**config.mk**
```make
export PLATFORM = ihp-sg13g2
export DESIGN_NAME = input_loader
export DESIGN_NICKNAME = d
export VERILOG_FILES = /design/src/rtl/input_loader_pkg.sv /design/src/rtl/input_loader.sv
export SDC_FILE = /design/constraint.sdc
export NUM_CORES = 1
export LEC_CHECK = 0
export BUFFER_PORTS_ARGS = -buffer_cell sg13g2_buf_4
export CAP_MARGIN = 25
export CELL_PAD_IN_SITES_DETAIL_PLACEMENT = 0
export CELL_PAD_IN_SITES_GLOBAL_PLACEMENT = 1
export CORE_ASPECT_RATIO = 0.9
export CORE_MARGIN = 24
export CORE_UTILIZATION = 40
export DETAILED_ROUTE_END_ITERATION = 6
export PLACE_DENSITY_LB_ADDON = 0.05
export SYNTH_ARGS = -nofsm -noshare
export SYNTH_HDL_FRONTEND = slang
export SYNTH_SLANG_ARGS = --single-unit
```
**constraint.sdc**
```tcl
create_clock -name Clk -period 2.66 [get_ports Clk]
set_input_delay 0.532 -clock Clk [delete_from_list [all_inputs] [get_ports Clk]]
set_output_delay 0.532 -clock Clk [all_outputs]
set_load 0.01 [all_outputs]
```
**src/rtl/input_loader_pkg.sv**
```systemverilog
// Shared types for the puzzle-loading path: RAM address type, loader FSM states, ASCII codes.
package AocPkg;
  localparam int RAM_ADDR_W = 15;
  typedef logic [RAM_ADDR_W-1:0] RamAddr_t;

  typedef enum logic [1:0] {
    LOAD = 2'd0,
    DONE = 2'd1,
    ERR  = 2'd2
  } LoaderState_t;

  localparam logic [7:0] ASCII_LF = 8'h0A;
  localparam logic [7:0] ASCII_CR = 8'h0D;
endpackage

```
**src/rtl/input_loader.sv**
```systemverilog
// Streams the puzzle bytes into ByteRam, measuring row geometry and flagging malformed input.
module input_loader
  import AocPkg::*;
#(
  parameter int ADDR_W = $bits(RamAddr_t),
  parameter int COL_W  = 8,
  parameter int ROW_W  = 8
) (
  input  logic              Clk,
  input  logic              Rst,
  input  logic              InValid,
  output logic              InReady,
  input  logic [7:0]        InData,
  input  logic              InLast,
  output logic [ADDR_W-1:0] WriteAddr,
  output logic              WriteEnable,
  output logic [7:0]        WriteData,
  output logic              LoadDone,
  output logic              Error,
  output logic [ADDR_W:0]   ByteCount,
  output logic [COL_W-1:0]  RowWidth,
  output logic [ROW_W-1:0]  RowCount
);
  LoaderState_t     state;
  logic [COL_W-1:0] col;
  logic             width_set;

  logic             accept, is_lf, is_cr, wr_byte, close_row;
  logic [COL_W-1:0] col_inc, row_len;
  logic             err_ovf, err_blank, err_wide, err_ragged, err;

  assign InReady = (state == LOAD);
  assign accept  = InValid & InReady;
  assign is_lf   = (InData == ASCII_LF);
  assign is_cr   = (InData == ASCII_CR);
  assign wr_byte = accept & ~is_cr;
  assign col_inc = col + 1'b1;

  // Length of the row this byte would close: LF/CR add no cell, anything else adds one.
  assign row_len   = (is_lf | is_cr) ? col : col_inc;
  assign close_row = is_lf | (InLast & (row_len != '0));

  // ByteCount never exceeds 2**ADDR_W, so its MSB alone means "RAM full".
  assign err_ovf    = wr_byte & ByteCount[ADDR_W];
  assign err_blank  = is_lf & (col == '0);
  assign err_wide   = ~is_lf & ~is_cr & (&col);
  assign err_ragged = close_row & width_set & (row_len != RowWidth);
  assign err        = accept & (err_ovf | err_blank | err_wide | err_ragged);

  always_ff @(posedge Clk or posedge Rst) begin
    if (Rst) begin
      state       <= LOAD;
      col         <= '0;
      width_set   <= 1'b0;
      WriteAddr   <= '0;
      WriteEnable <= 1'b0;
      WriteData   <= '0;
      LoadDone    <= 1'b0;
      Error       <= 1'b0;
      ByteCount   <= '0;
      RowWidth    <= '0;
      RowCount    <= '0;
    end else begin
      WriteEnable <= 1'b0;
      if (err) begin
        Error <= 1'b1;
        state <= ERR;
      end else if (accept) begin
        if (wr_byte) begin
          WriteEnable <= 1'b1;
          WriteAddr   <= ByteCount[ADDR_W-1:0];
          WriteData   <= InData;
          ByteCount   <= ByteCount + 1'b1;
        end
        if (close_row) begin
          col      <= '0;
          RowCount <= RowCount + 1'b1;
          if (!width_set) begin
            RowWidth  <= row_len;
            width_set <= 1'b1;
          end
        end else if (!is_cr) begin
          col <= col_inc;
        end
        if (InLast) begin
          LoadDone <= 1'b1;
          state    <= DONE;
        end
      end
    end
  end
endmodule
```
## Word-level counts from Yosys, hierarchy flattened

Cells that the tools add are included.

- Bitwise operators: 19
- Eq/ne operators: 4
- Add/sub/neg operators: 3
- Reduce and logical (&&, ||, !) cells: 12
- Muxes and demuxes: 9

Operators with widths:

| kind | number |
|---|---|
| $mux 8 | 3 |
| $add 16x1->16 const B | 1 |
| $add 8x1->8 const B | 2 |
| $eq 8x4->1 const B | 2 |
| $reduce_and 3->1 | 4 |
| $and 1x1->1 | 10 |
| $logic_not 8->1 | 1 |
| $ne 8x8->1 | 1 |
| $reduce_and 8->1 | 1 |
| $reduce_bool 8->1 | 1 |
| $mux 2 | 3 |
| $or 1x1->1 | 5 |
| $not 1->1 | 4 |
| $reduce_and 4->1 | 1 |
| $reduce_bool 2->1 | 2 |
| $mux 1 | 3 |
| $logic_not 2->1 | 1 |
| $ne 2x1->1 const B | 1 |
| $reduce_and 2->1 | 1 |

- Input bits: 12
- Output and inout port bits: 59
- Logic and storage cells: 58
- Flip-flop bits (word level): 69

## Longest topological paths before layout

Gate-level depths: netlist (run 1).

- Depth in word-level cells: 12
- Mapped depth: 12
- Gate-level depth less buffers: 8

## Worst setup path after synthesis (run 1)

Ideal clock, no wire load.

- Path type: input port to flip-flop
- Start: in InData[4]
- End: reg WriteAddr[3]
- Arrival time: 2.011 ns
- Setup slack: 0.527 ns
- Data required time: 2.538 ns
- Path buffers: 3
- Cell stages on the path: 11
- Cells stage by stage: nor4_2 and2_1 buf_2 a21o_1 mux2_1 nor4_2 a221oi_1 buf_4 nor2_2 buf_8 mux2_1

- Cells in the longest elaborated chain, start to end: 12

RTL lines:

| item | line | RTL |
|---|---|---|
| start, declared | input_loader.sv:13 | `input logic [7:0] InData,` |
| $eq 8x4->1 (on tied branches) | input_loader.sv:34, input_loader.sv:35 |  |
| $or 1x1->1 | input_loader.sv:40 | `assign row_len = (is_lf \| is_cr) ? col : col_inc;` |
| $mux 8 | input_loader.sv:40 |  |
| $reduce_bool 8->1 | input_loader.sv:41 | `assign close_row = is_lf \| (InLast & (row_len != '0));` |
| $and 1x1->1 | input_loader.sv:41 |  |
| $or 1x1->1 | input_loader.sv:41 |  |
| $and 1x1->1 (2 in a row) | input_loader.sv:47 | `assign err_ragged = close_row & width_set & (row_len != RowWidth);` |
| $or 1x1->1 | input_loader.sv:48 | `assign err = accept & (err_ovf \| err_blank \| err_wide \| err_ragged);` |
| $and 1x1->1 | input_loader.sv:48 |  |
| $not 1->1 (no source line) | -- |  |
| $reduce_and 3->1 (no source line) (*) | -- |  |
| end signal, assigned | input_loader.sv:71 | `WriteAddr <= ByteCount[ADDR_W-1:0];` |
| end, declared | input_loader.sv:15 | `output logic [ADDR_W-1:0] WriteAddr,` |

Mark *: on every way between the ends. The rest lies on a longest branch, timed or not.
A chain may end at the register's enable or synchronous reset.

## Worst setup path after layout (run 1)

- Start: in InData[4]
- End: reg ByteCount[8]

- Cells in the longest elaborated chain, start to end: 12

RTL lines:

| item | line | RTL |
|---|---|---|
| $eq 8x4->1 (on tied branches) | input_loader.sv:34, input_loader.sv:35 |  |
| $or 1x1->1 | input_loader.sv:40 |  |
| $mux 8 | input_loader.sv:40 |  |
| $reduce_bool 8->1 | input_loader.sv:41 |  |
| $and 1x1->1 | input_loader.sv:41 |  |
| $or 1x1->1 | input_loader.sv:41 |  |
| $and 1x1->1 (2 in a row) | input_loader.sv:47 |  |
| $or 1x1->1 | input_loader.sv:48 |  |
| $and 1x1->1 | input_loader.sv:48 |  |
| $not 1->1 (no source line) | -- |  |
| $reduce_and 3->1 (no source line) (*) | -- |  |
| end signal, assigned | input_loader.sv:73 | `ByteCount <= ByteCount + 1'b1;` |
| end, declared | input_loader.sv:20 | `output logic [ADDR_W:0] ByteCount,` |

Marked as above.

==> qor.yml, run 1 <==
cells_and_area:
  diodes: 0
  final_cell_area_um2: 7930
  fin_util_pct: 50.9
  drive_gt1_share_pct: 21.1
  area_growth_pct: 24.4
  fin_nets: 459
  layout.cells.non_filler: 456
setup_path:
  path_class: "in2reg"
  r2r-start: "col[1]"
  cp_cell_sequence: "buf_4 > nor4_2 > and2_1 > a21o_1 > mux2_1 > nor4_2 > a221oi_1 > buf_1 > buf_1 > nor4_1 > xor2_1"
  reg2reg_depth: 10
  cp.required_ps: 2870
  setup.worst_path.start: "InData[4]"
  end_kind: "flip-flop"
  crit_fanout: 7
  cp_slowest_stage_delay_ps: 250
  worstPathArrival_ps: 2390
  crit_path_top_delay_cell: "and2_1"
  start_kind: "input pin"
detailed_routing:
  wl_metal4_um: 94
  wl_per_cell_um: 27.5
  drt-total-wl_mm: 12.5
  wl_metal2_mm: 6.13
  dr.pass1.iters: 4
  num_vias: 2703
  drtIter0Drc: 115
  via_per_inst: 5.93
  route.detailed.drc: 0
  metal3_length_mm: 6.29
  ant_nets: 0
clock_network:
  htree_levels: 4
  numCtsBuffers: 17
  insertion_delay_ps: 340
  cts.path.max_buffers: 2
  cts_resized: 0
  cts_sinks: 69
  cts-root-buf: "buf_4"
  cts.clk_slew.worst_paths_ps: 30
  cts_tree: "built"
  cts_hold_buf: 0
  post-cts-setup-buffers: 0
global_route:
  gr-usage-all-layers_pct: 5.77
  overflow: 0
  grt_pass1_wl_mm: 19.9
  grt_pass1_vias: 2974
  antenna_found_initial: 0
  grt_max_degree: 17
logic_synthesis:
  avgSynthCellArea_um2: 18.6
  yosysWarningCount: 1
  synth.cell_area_um2: 6380
  ys_seq_area_share_pct: 53.0
  syn_inst: 342
  synth_nets: 354
  ys_types: 31
  synth_flop_cell: "dfrbpq_1"
  ys_ff_latch: 69
floorplan:
  io_pins: 71
  initial_core_util_pct: 40.9
  die_y_um: 168
  fp-row-count: 31
  dieArea_um2: 30400
  coreArea_um2: 15600
  taps: 0
  die_w_um: 181
pwr:
  p_sw_mw: 0.345
  power.share.clock_pct: 34.5
  p_comb_share_pct: 2.9
  power-per-cell-area_nw_per_um2: 282
  p_leak_nw: 525
  p_int_mw: 1.89
  p_seq_share_pct: 62.6
  p_sw_share_pct: 15.4
  vdd_drop_max_mv: 2.33
placement:
  place.gp.congestion: 0.530
  pre_cts_ws_ps: 153
  placed_area_um2: 7480
  placed_cells: 428
  hpwl_mm: 9.61
  numPortBuffers: 70
timing:
  worst_pin_slew_ps: 324
  finalCritPeriodShare_pct: 81.9
  drv_fanout: 1
  rsz0062_at_grt: "no"
  relSlewSlack_pct: 87.1
  setup_violations: 0
  fmaxAchievable_ghz: 0.459
  setup_ws_ps: 481
  drv_slew: 0
  setup_tns_ps: 0
  hold_viol_final: 0
  fin_skew_ps: 9.01
  finalCriticalPeriod_ps: 2180
worst_hold_path:
  hold_class: "reg2reg"
  hold_path_depth: 1
  min_from: "state[1]"
outcome:
  violations: "max-fanout violations"
  status: "finished with violations"
run:
  cap_violations: 0
[logic make-up (layout without fill, tap and decap cells)]
logic type	count (synthesis)	count (layout)	synth area share [%]
AOI/OAI and AO/OA	43	43	7.06
DFF	69	69	53.0
buffers and inverters	29	143	3.76
muxes	28	28	7.97
and+or+nand+nor	135	135	19.6
xor gates and xnor gates	38	38	8.65
[final timing paths]
kind                                 endpoint  slack [ps]
worst max-delay path             ByteCount[8]         480
worst min-delay path                 state[1]         280
worst max register to register   ByteCount[8]         560
worst min register to register       state[1]         280
max in group asynchronous       WriteAddr[11]        1560
min in group asynchronous               Error         520
[power groups by stage]
stage | clock, mW | sequential (mW) | combinational [mW]
after detailed placement | 0 | 1.41 | 0.0664
final | 0.770 | 1.40 | 0.0654
after global placement | 0 | 1.41 | 0.0655
after global routing | 0.842 | 1.40 | 0.0720
after floorplan | 0 | 1.41 | 0.0319
after CTS | 0.797 | 1.40 | 0.0667
[metrics by stage]
stage	power, mW	hold WS [ps]
after floorplan	1.45	263
after global placement	1.48	272
after detailed placement	1.48	280
after CTS	2.26	285
after global routing	2.31	296
final	2.23	282
[layout by cell type (no fill, tap or decap)]
| master | synthesis | routed |
|---|---|---|
| buf_4 | 2 | 72 |
| dfrbpq_1 | 69 | 69 |
| mux2_1 | 28 | 28 |
| inv_1 | 15 | 26 |
| nand2_1 | 26 | 26 |
| buf_1 | 5 | 26 |
| nor2_1 | 24 | 24 |
| xor2_1 | 21 | 21 |
| xnor2_1 | 17 | 17 |
| buf_8 | 2 | 17 |
| a21oi_1 | 16 | 16 |
| nor3_1 | 15 | 15 |
| nand3_1 | 11 | 11 |
| o21ai_1 | 10 | 10 |
| a21o_1 | 10 | 10 |
| and2_1 | 9 | 9 |
| nand4_1 | 8 | 8 |
| nor4_1 | 8 | 8 |
| nand2b_1 | 6 | 6 |
| or2_1 | 6 | 6 |
| nor2b_1 | 5 | 5 |
| nand3b_1 | 5 | 5 |
| a22oi_1 | 4 | 4 |
| or3_1 | 4 | 4 |
| and4_1 | 3 | 3 |
| nor4_2 | 2 | 2 |
| a221oi_1 | 2 | 2 |
| nor2_2 | 2 | 2 |
| buf_2 | 5 | 2 |
| a21oi_2 | 1 | 1 |
| or4_1 | 1 | 1 |
[flip-flops by register name, summed over array words and instances, names as in the netlist]
signal and count:
ByteCount 16, Error 1, LoadDone 1, RowCount 8
RowWidth 8, WriteAddr 15, WriteData 8, WriteEnable 1
col 8, state 2, width_set 1
[cell type report]
class | count | area [µm²]
Clock buffer | 17 | 392
Clock inverter | 11 | 59.9
Fill cell | 900 | 7650
Inverter | 15 | 81.6
Multi-Input combinational cell | 244 | 2760
Sequential cell | 69 | 3380
Timing Repair Buffer | 100 | 1260
[cells in the mapped netlist (3+ instances only)]
cell	number	area, µm²
buf_1	5	36.3
and4_1	3	43.5
nand3b_1	5	63.5
xor2_1	21	305
a21o_1	10	127
nor2_1	24	174
dfrbpq_1	69	3380
inv_1	15	81.6
nand2_1	26	189
mux2_1	28	508
nand2b_1	6	54.4
nor2b_1	5	45.4
nor3_1	15	136
or3_1	4	50.8
a22oi_1	4	43.4
nand4_1	8	87.1
o21ai_1	10	90.7
xnor2_1	17	247
or2_1	6	54.4
a21oi_1	16	145
and2_1	9	81.6
nor4_1	8	87.1
nand3_1	11	99.8
buf_2	5	45.4
[layer usage]
layer	GRT usage (%)	share of wire (%)	vias to the layer above
Metal4	0.0735	0.75	0
Metal5	0	0	-
Metal1	-	-	1454
Metal2	13.0	49	1232
Metal3	10.3	50	17
[worst max-delay path: cells and delay by family]
kind,cells,cell delay (ps)
and+or+nand+nor,4,830
buffers and inverters,3,370
AOI/OAI and AO/OA,2,340
muxes,1,180
xor gates and xnor gates,1,140
Note: power is estimated with default switching activity, not from simulation.
==> run 2, diff against run 1 <==
==> constraint.sdc (replaced) <==
create_clock -name Clk -period 2 [get_ports Clk]
set_input_delay 0.4 -clock Clk [delete_from_list [all_inputs] [get_ports Clk]]
set_output_delay 0.4 -clock Clk [all_outputs]
set_load 0.01 [all_outputs]
==> qor.yml, run 2 (same netlist as run 1, synthesis figures left out) <==
timing:
  relSlewSlack_pct: 90.8  # +3.8 points
  drv_slew: 0  # unchanged
  fmaxAchievable_ghz: 0.543
  fin_skew_ps: 4.87  # -4.14 ps
  fin_hold_ws_ps: 271  # -11.6 ps
  drv_fanout: 1  # unchanged
  rsz0062_at_grt: "no"
  finalCritPeriodShare_pct: 92.1
  finalCriticalPeriod_ps: 1840
  setup_ws_ps: 158  # -323 ps
  worst_pin_slew_ps: 230  # -94.6 ps
  setup_violations: 0  # unchanged
  hold_viol_final: 0  # unchanged
clock_network:
  cts.path.max_buffers: 2  # unchanged
  numCtsBuffers: 17  # unchanged
  cts_tree: "built"
  insertion_delay_ps: 330  # about the same
  htree_levels: 4  # unchanged
  cts_sinks: 69  # unchanged
  cts-root-buf: "buf_4"
  cts.clk_slew.worst_paths_ps: 30  # about the same
outcome:
  status: "finished with violations"
  violations: "max-fanout violations"
cells_and_area:
  diodes: 0  # unchanged
  drive_gt1_share_pct: 23.0  # +2.0 points
  area_growth_pct: 30.5
  top_regs: "ByteCount x16, WriteAddr x15"
  layout_common_cells: "buf_4 (74), dfrbpq_1 (67), buf_1 (51)"
  layout_commonest_cell: "buf_4"
  largest_reg_flops: 16  # unchanged
  fin_nets: 498  # +8.5%
  top_register: "ByteCount"
placement:
  hpwl_mm: 10.1  # +5.2%
  pre_cts_ws_ps: -237  # -390 ps
  numPortBuffers: 70  # unchanged
  place.gp.congestion: 0.523  # -1.3%
floorplan:
  die_y_um: 168  # unchanged
  dieArea_um2: 30400  # unchanged
  io_pins: 71  # unchanged
  fp-row-count: 31  # unchanged
  die_w_um: 181  # unchanged
  coreArea_um2: 15600  # unchanged
  taps: 0  # unchanged
  initial_core_util_pct: 40.9  # unchanged
worst_hold_path:
  hold_path_depth: 2  # +1
  min_from: "InLast"
  hold_class: "in2reg"
  hold_end: "LoadDone"
detailed_routing:
  via_per_inst: 5.74  # -3.2%
  drtIter0Drc: 124  # +7.8%
  drt-total-wl_mm: 12.8  # +2.3%
  wl_per_cell_um: 25.9  # -5.8%
  dr.pass1.iters: 4  # unchanged
  route.detailed.drc: 0  # unchanged
  ant_nets: 0  # unchanged
  num_vias: 2841  # +5.1%
setup_path:
  reg2reg_depth: 12  # +2
  worstPathArrival_ps: 2060  # -330 ps
  cp_slowest_stage_delay_ps: 170  # -80 ps
  reg2reg_to: "WriteData[5]"
  critPathBufInv: 5  # +2
  crit_family: "simple AND/OR/NAND/NOR gates"
  cp.required_ps: 2210  # -660 ps
  r2r-start: "col[0]"
  path_class: "in2reg"
  end_kind: "flip-flop"
  reg2reg_slack_ps: 190  # -370 ps
  cp_cell_sequence: "buf_4 > nor4_2 > buf_2 > and2_1 > a21o_1 > mux2_1 > nor4_2 > a221oi_1 > buf_2 > nor2_2 > buf_8 > buf_16 > mux2_1"
  crit_path_top_delay_cell: "mux2_1"
  crit_fanout: 8  # +1
  setup.worst_path.start: "InData[7]"
  start_kind: "input pin"
global_route:
  overflow: 0  # unchanged
  antenna_found_initial: 0  # unchanged
  grt_pass1_vias: 3167  # +6.5%
  gr-usage-all-layers_pct: 5.98  # +0.21 points
  grt_max_degree: 17  # unchanged
  grt_pass1_wl_mm: 20.7  # +4.3%
run:
  cap_violations: 0  # unchanged
pwr:
  p_leak_nw: 511  # -2.6%
  vdd_drop_max_mv: 6.31  # +170%
  power-per-cell-area_nw_per_um2: 359  # +27%
  p_total_mw: 2.99  # +34%
## run 2: worst max path at each step
stage | end | slack (ps) | cells past startpoint
floorplan | WriteAddr[3] | 5 | 11
CTS | WriteAddr[7] | 70 | 11
detailed placement | WriteAddr[5] | -240 | 12
global route | WriteData[1] | 10 | 12
global placement | WriteAddr[3] | -220 | 12
finish | WriteData[5] | 160 | 13
## run 2: layout make-up
type / instances / area [µm²]
clock buffers: 17 / 392
clock inverters: 11 / 59.9
fillers: 861 / 7260
inverters: 15 / 81.6
multi-input cells: 244 / 2770
flip-flops and latches: 69 / 3380
repair buffers: 139 / 1630
## run 2: metal layers
metal / vias to the layer above / track usage, % / routed length (µm)
Metal2: 1295 / 13.5 / 6220
Metal1: 1532 / - / -
Metal4: 0 / 0 / 28
Metal3: 14 / 10.7 / 6560
Metal5: - / 0 / 0
## run 2: report_power, final
group / switching, mW / internal, mW
registers: 0.00609 / 1.85
clock network: 0.411 / 0.619
logic: 0.0509 / 0.0461
## run 2: through the flow
stage	instance area, µm²	utilization (%)	TNS, ps	std cells
floorplan	6380	-	0	342
global placement	7800	50.1	-11550	463
detailed placement	7800	50.1	-11920	463
CTS	8260	53.0	0	491
global route	8320	53.4	0	495
finish	8320	53.4	0	495
## run 2: timing repair
action,in CTS,in global routing
endpoints found under the setup margin,0,48
gates resized for setup,0,8
setup buffers,0,4
hold buffers,0,0
==> run 3, diff against run 2 <==
--- a/config.mk
+++ b/config.mk
@@ -12,6 +12,7 @@
 export CORE_ASPECT_RATIO = 0.9
 export CORE_MARGIN = 24
 export CORE_UTILIZATION = 40
+export CTS_BUF_LIST = sg13g2_buf_4
 export DETAILED_ROUTE_END_ITERATION = 6
 export PLACE_DENSITY_LB_ADDON = 0.05
 export SYNTH_ARGS = -nofsm -noshare
==> qor.yml, run 3 (same netlist as run 1, synthesis figures left out) <==
floorplan:
  die_y_um: 168  # unchanged
  initial_core_util_pct: 40.9  # unchanged
  coreArea_um2: 15600  # unchanged
  fp-row-count: 31  # unchanged
  die_w_um: 181  # unchanged
  taps: 0  # unchanged
  dieArea_um2: 30400  # unchanged
  io_pins: 71  # unchanged
global_route:
  antenna_found_initial: 0  # unchanged
  grt_pass1_wl_mm: 20.6  # -0.69%
  gr-usage-all-layers_pct: 5.97  # -0.016 points
  grt_pass1_vias: 3166  # -0.032%
  grt_max_degree: 17  # unchanged
  overflow: 0  # unchanged
timing:
  relSlewSlack_pct: 90.5  # -0.29 points
  fmaxAchievable_ghz: 0.530  # -2.3%
  fin_hold_ws_ps: 279  # +8.56 ps
  setup_violations: 0  # unchanged
  drv_slew: 0  # unchanged
  rsz0062_at_grt: "yes"
  worst_pin_slew_ps: 237  # +7.24 ps
  finalCriticalPeriod_ps: 1890  # +43.5 ps
  hold_viol_final: 0  # unchanged
  drv_fanout: 1  # unchanged
  finalCritPeriodShare_pct: 94.3  # +2.2 points
  setup_tns_ps: 0  # unchanged
  fin_skew_ps: 7.67  # +2.80 ps
  setup_ws_ps: 114  # -43.5 ps
setup_path:
  cp.required_ps: 2160  # -50 ps
  reg2reg_to: "WriteData[5]"
  crit_fanout: 8  # unchanged
  path_class: "in2reg"
  start_kind: "input pin"
  reg2reg_depth: 12  # unchanged
  setup.worst_path.start: "InData[7]"
  cp-endpoint: "WriteData[5]"
  reg2reg_slack_ps: 180  # about the same
  worstPathArrival_ps: 2050  # about the same
  end_kind: "flip-flop"
  r2r-start: "col[0]"
cells_and_area:
  fin_nets: 498  # unchanged
  num-fill-cells: 873  # +1.4%
  layout.cells.non_filler: 495  # unchanged
  area_growth_pct: 28.3
  multiInputGateArea_um2: 2780  # about the same
  top_regs: "ByteCount x16, WriteAddr x15"
  drive_gt1_share_pct: 23.0  # unchanged
  layout_commonest_cell: "buf_4"
  register_area_um2: 3380  # unchanged
  largest_reg_flops: 16  # unchanged
  layout_common_cells: "buf_4 (90), dfrbpq_1 (67), buf_1 (52)"
  diodes: 0  # unchanged
  top_register: "ByteCount"
  final_cell_area_um2: 8180  # -1.7%
  fin_util_pct: 52.5  # -0.93 points
clock_network:
  htree_levels: 4  # unchanged
  numCtsBuffers: 17  # unchanged
  cts-root-buf: "buf_4"
  cts.clk_slew.worst_paths_ps: 40  # about the same
  cts_hold_buf: 0  # unchanged
  cts_sinks: 69  # unchanged
  cts.path.max_buffers: 2  # unchanged
  insertion_delay_ps: 290  # -40 ps
  cts_tree: "built"
pwr:
  p_int_mw: 2.22  # -12%
  p_seq_share_pct: 70.8  # +8.5 points
  p_comb_share_pct: 3.7  # +0.5 points
  power-per-cell-area_nw_per_um2: 321  # -11%
  vdd_drop_max_mv: 6.39  # +1.4%
  p_sw_mw: 0.400  # -15%
  p_total_mw: 2.62  # -12%
  p_sw_share_pct: 15.2  # -0.41 points
  p_leak_nw: 513  # +0.51%
  power.share.clock_pct: 25.5  # -9.0 points
worst_hold_path:
  hold_class: "reg2reg"
detailed_routing:
  num_vias: 2820  # -0.74%
  wl_per_cell_um: 25.6  # -0.87%
  drtIter0Drc: 132  # +6.5%
  ant_nets: 0  # unchanged
  dr.pass1.iters: 4  # unchanged
  via_per_inst: 5.70  # -0.74%
  drt-total-wl_mm: 12.7  # -0.87%
  route.detailed.drc: 0  # unchanged
outcome:
  violations: "max-fanout violations"
  status: "finished with violations"
placement:
  hpwl_mm: 10.1  # unchanged
  pre_cts_ws_ps: -237  # unchanged
  placed_cells: 463  # unchanged
  numPortBuffers: 70  # unchanged
  placed_area_um2: 7800  # unchanged
  place.gp.congestion: 0.523  # unchanged
run:
  cap_violations: 0  # unchanged
run 3: critical path, stage by stage:
cell and delay [ps]:
buf_4 60, nor4_2 230, and2_2 190, a21o_1 130, mux2_1 180, nor4_2 170
a221oi_1 120, buf_2 120, nor2_2 100, buf_8 110, buf_16 70, mux2_1 150
run 3: layout make-up:
class | count | area share [%]
Clock buffer | 17 | 3.02
Clock inverter | 11 | 0.732
Inverter | 15 | 0.998
Multi-Input combinational cell | 244 | 33.9
Sequential cell | 69 | 41.4
Timing Repair Buffer | 139 | 19.9
run 3: worst min path at each step:
| stage | cells past startpoint | to | slack (ps) | start |
|---|---|---|---|---|
| after detailed placement | 1 | RowCount[7] | 270 | RowCount[7] |
| after global routing | 2 | WriteData[0] | 280 | InData[0] |
| after global placement | 1 | RowCount[7] | 270 | RowCount[7] |
| after floorplan | 1 | state[1] | 260 | state[1] |
| final | 1 | RowCount[7] | 280 | RowCount[7] |
| after CTS | 1 | RowCount[7] | 280 | RowCount[7] |
run 3: per-layer routing:
metal / GRT usage [%] / wire length (µm) / vias to the layer above
Metal5: 0 / 0 / -
Metal4: 0 / 108 / 0
Metal3: 10.7 / 6470 / 11
Metal2: 13.5 / 6120 / 1271
Metal1: - / - / 1538
run 3: power groups by stage:
stage / combinational (mW) / clock (mW) / sequential (mW)
after CTS: 0.0972 / 0.695 / 1.85
final: 0.0966 / 0.669 / 1.86
after floorplan: 0.0425 / 0 / 1.88
after global placement: 0.0953 / 0 / 1.88
after detailed placement: 0.0960 / 0 / 1.88
after global routing: 0.107 / 0.751 / 1.85
run 3: timing repair:
action / 4_1_cts / 5_1_grt
endpoints found under the setup margin: 0 / 54
resized for setup: 0 / 9
setup buffers: 0 / 4
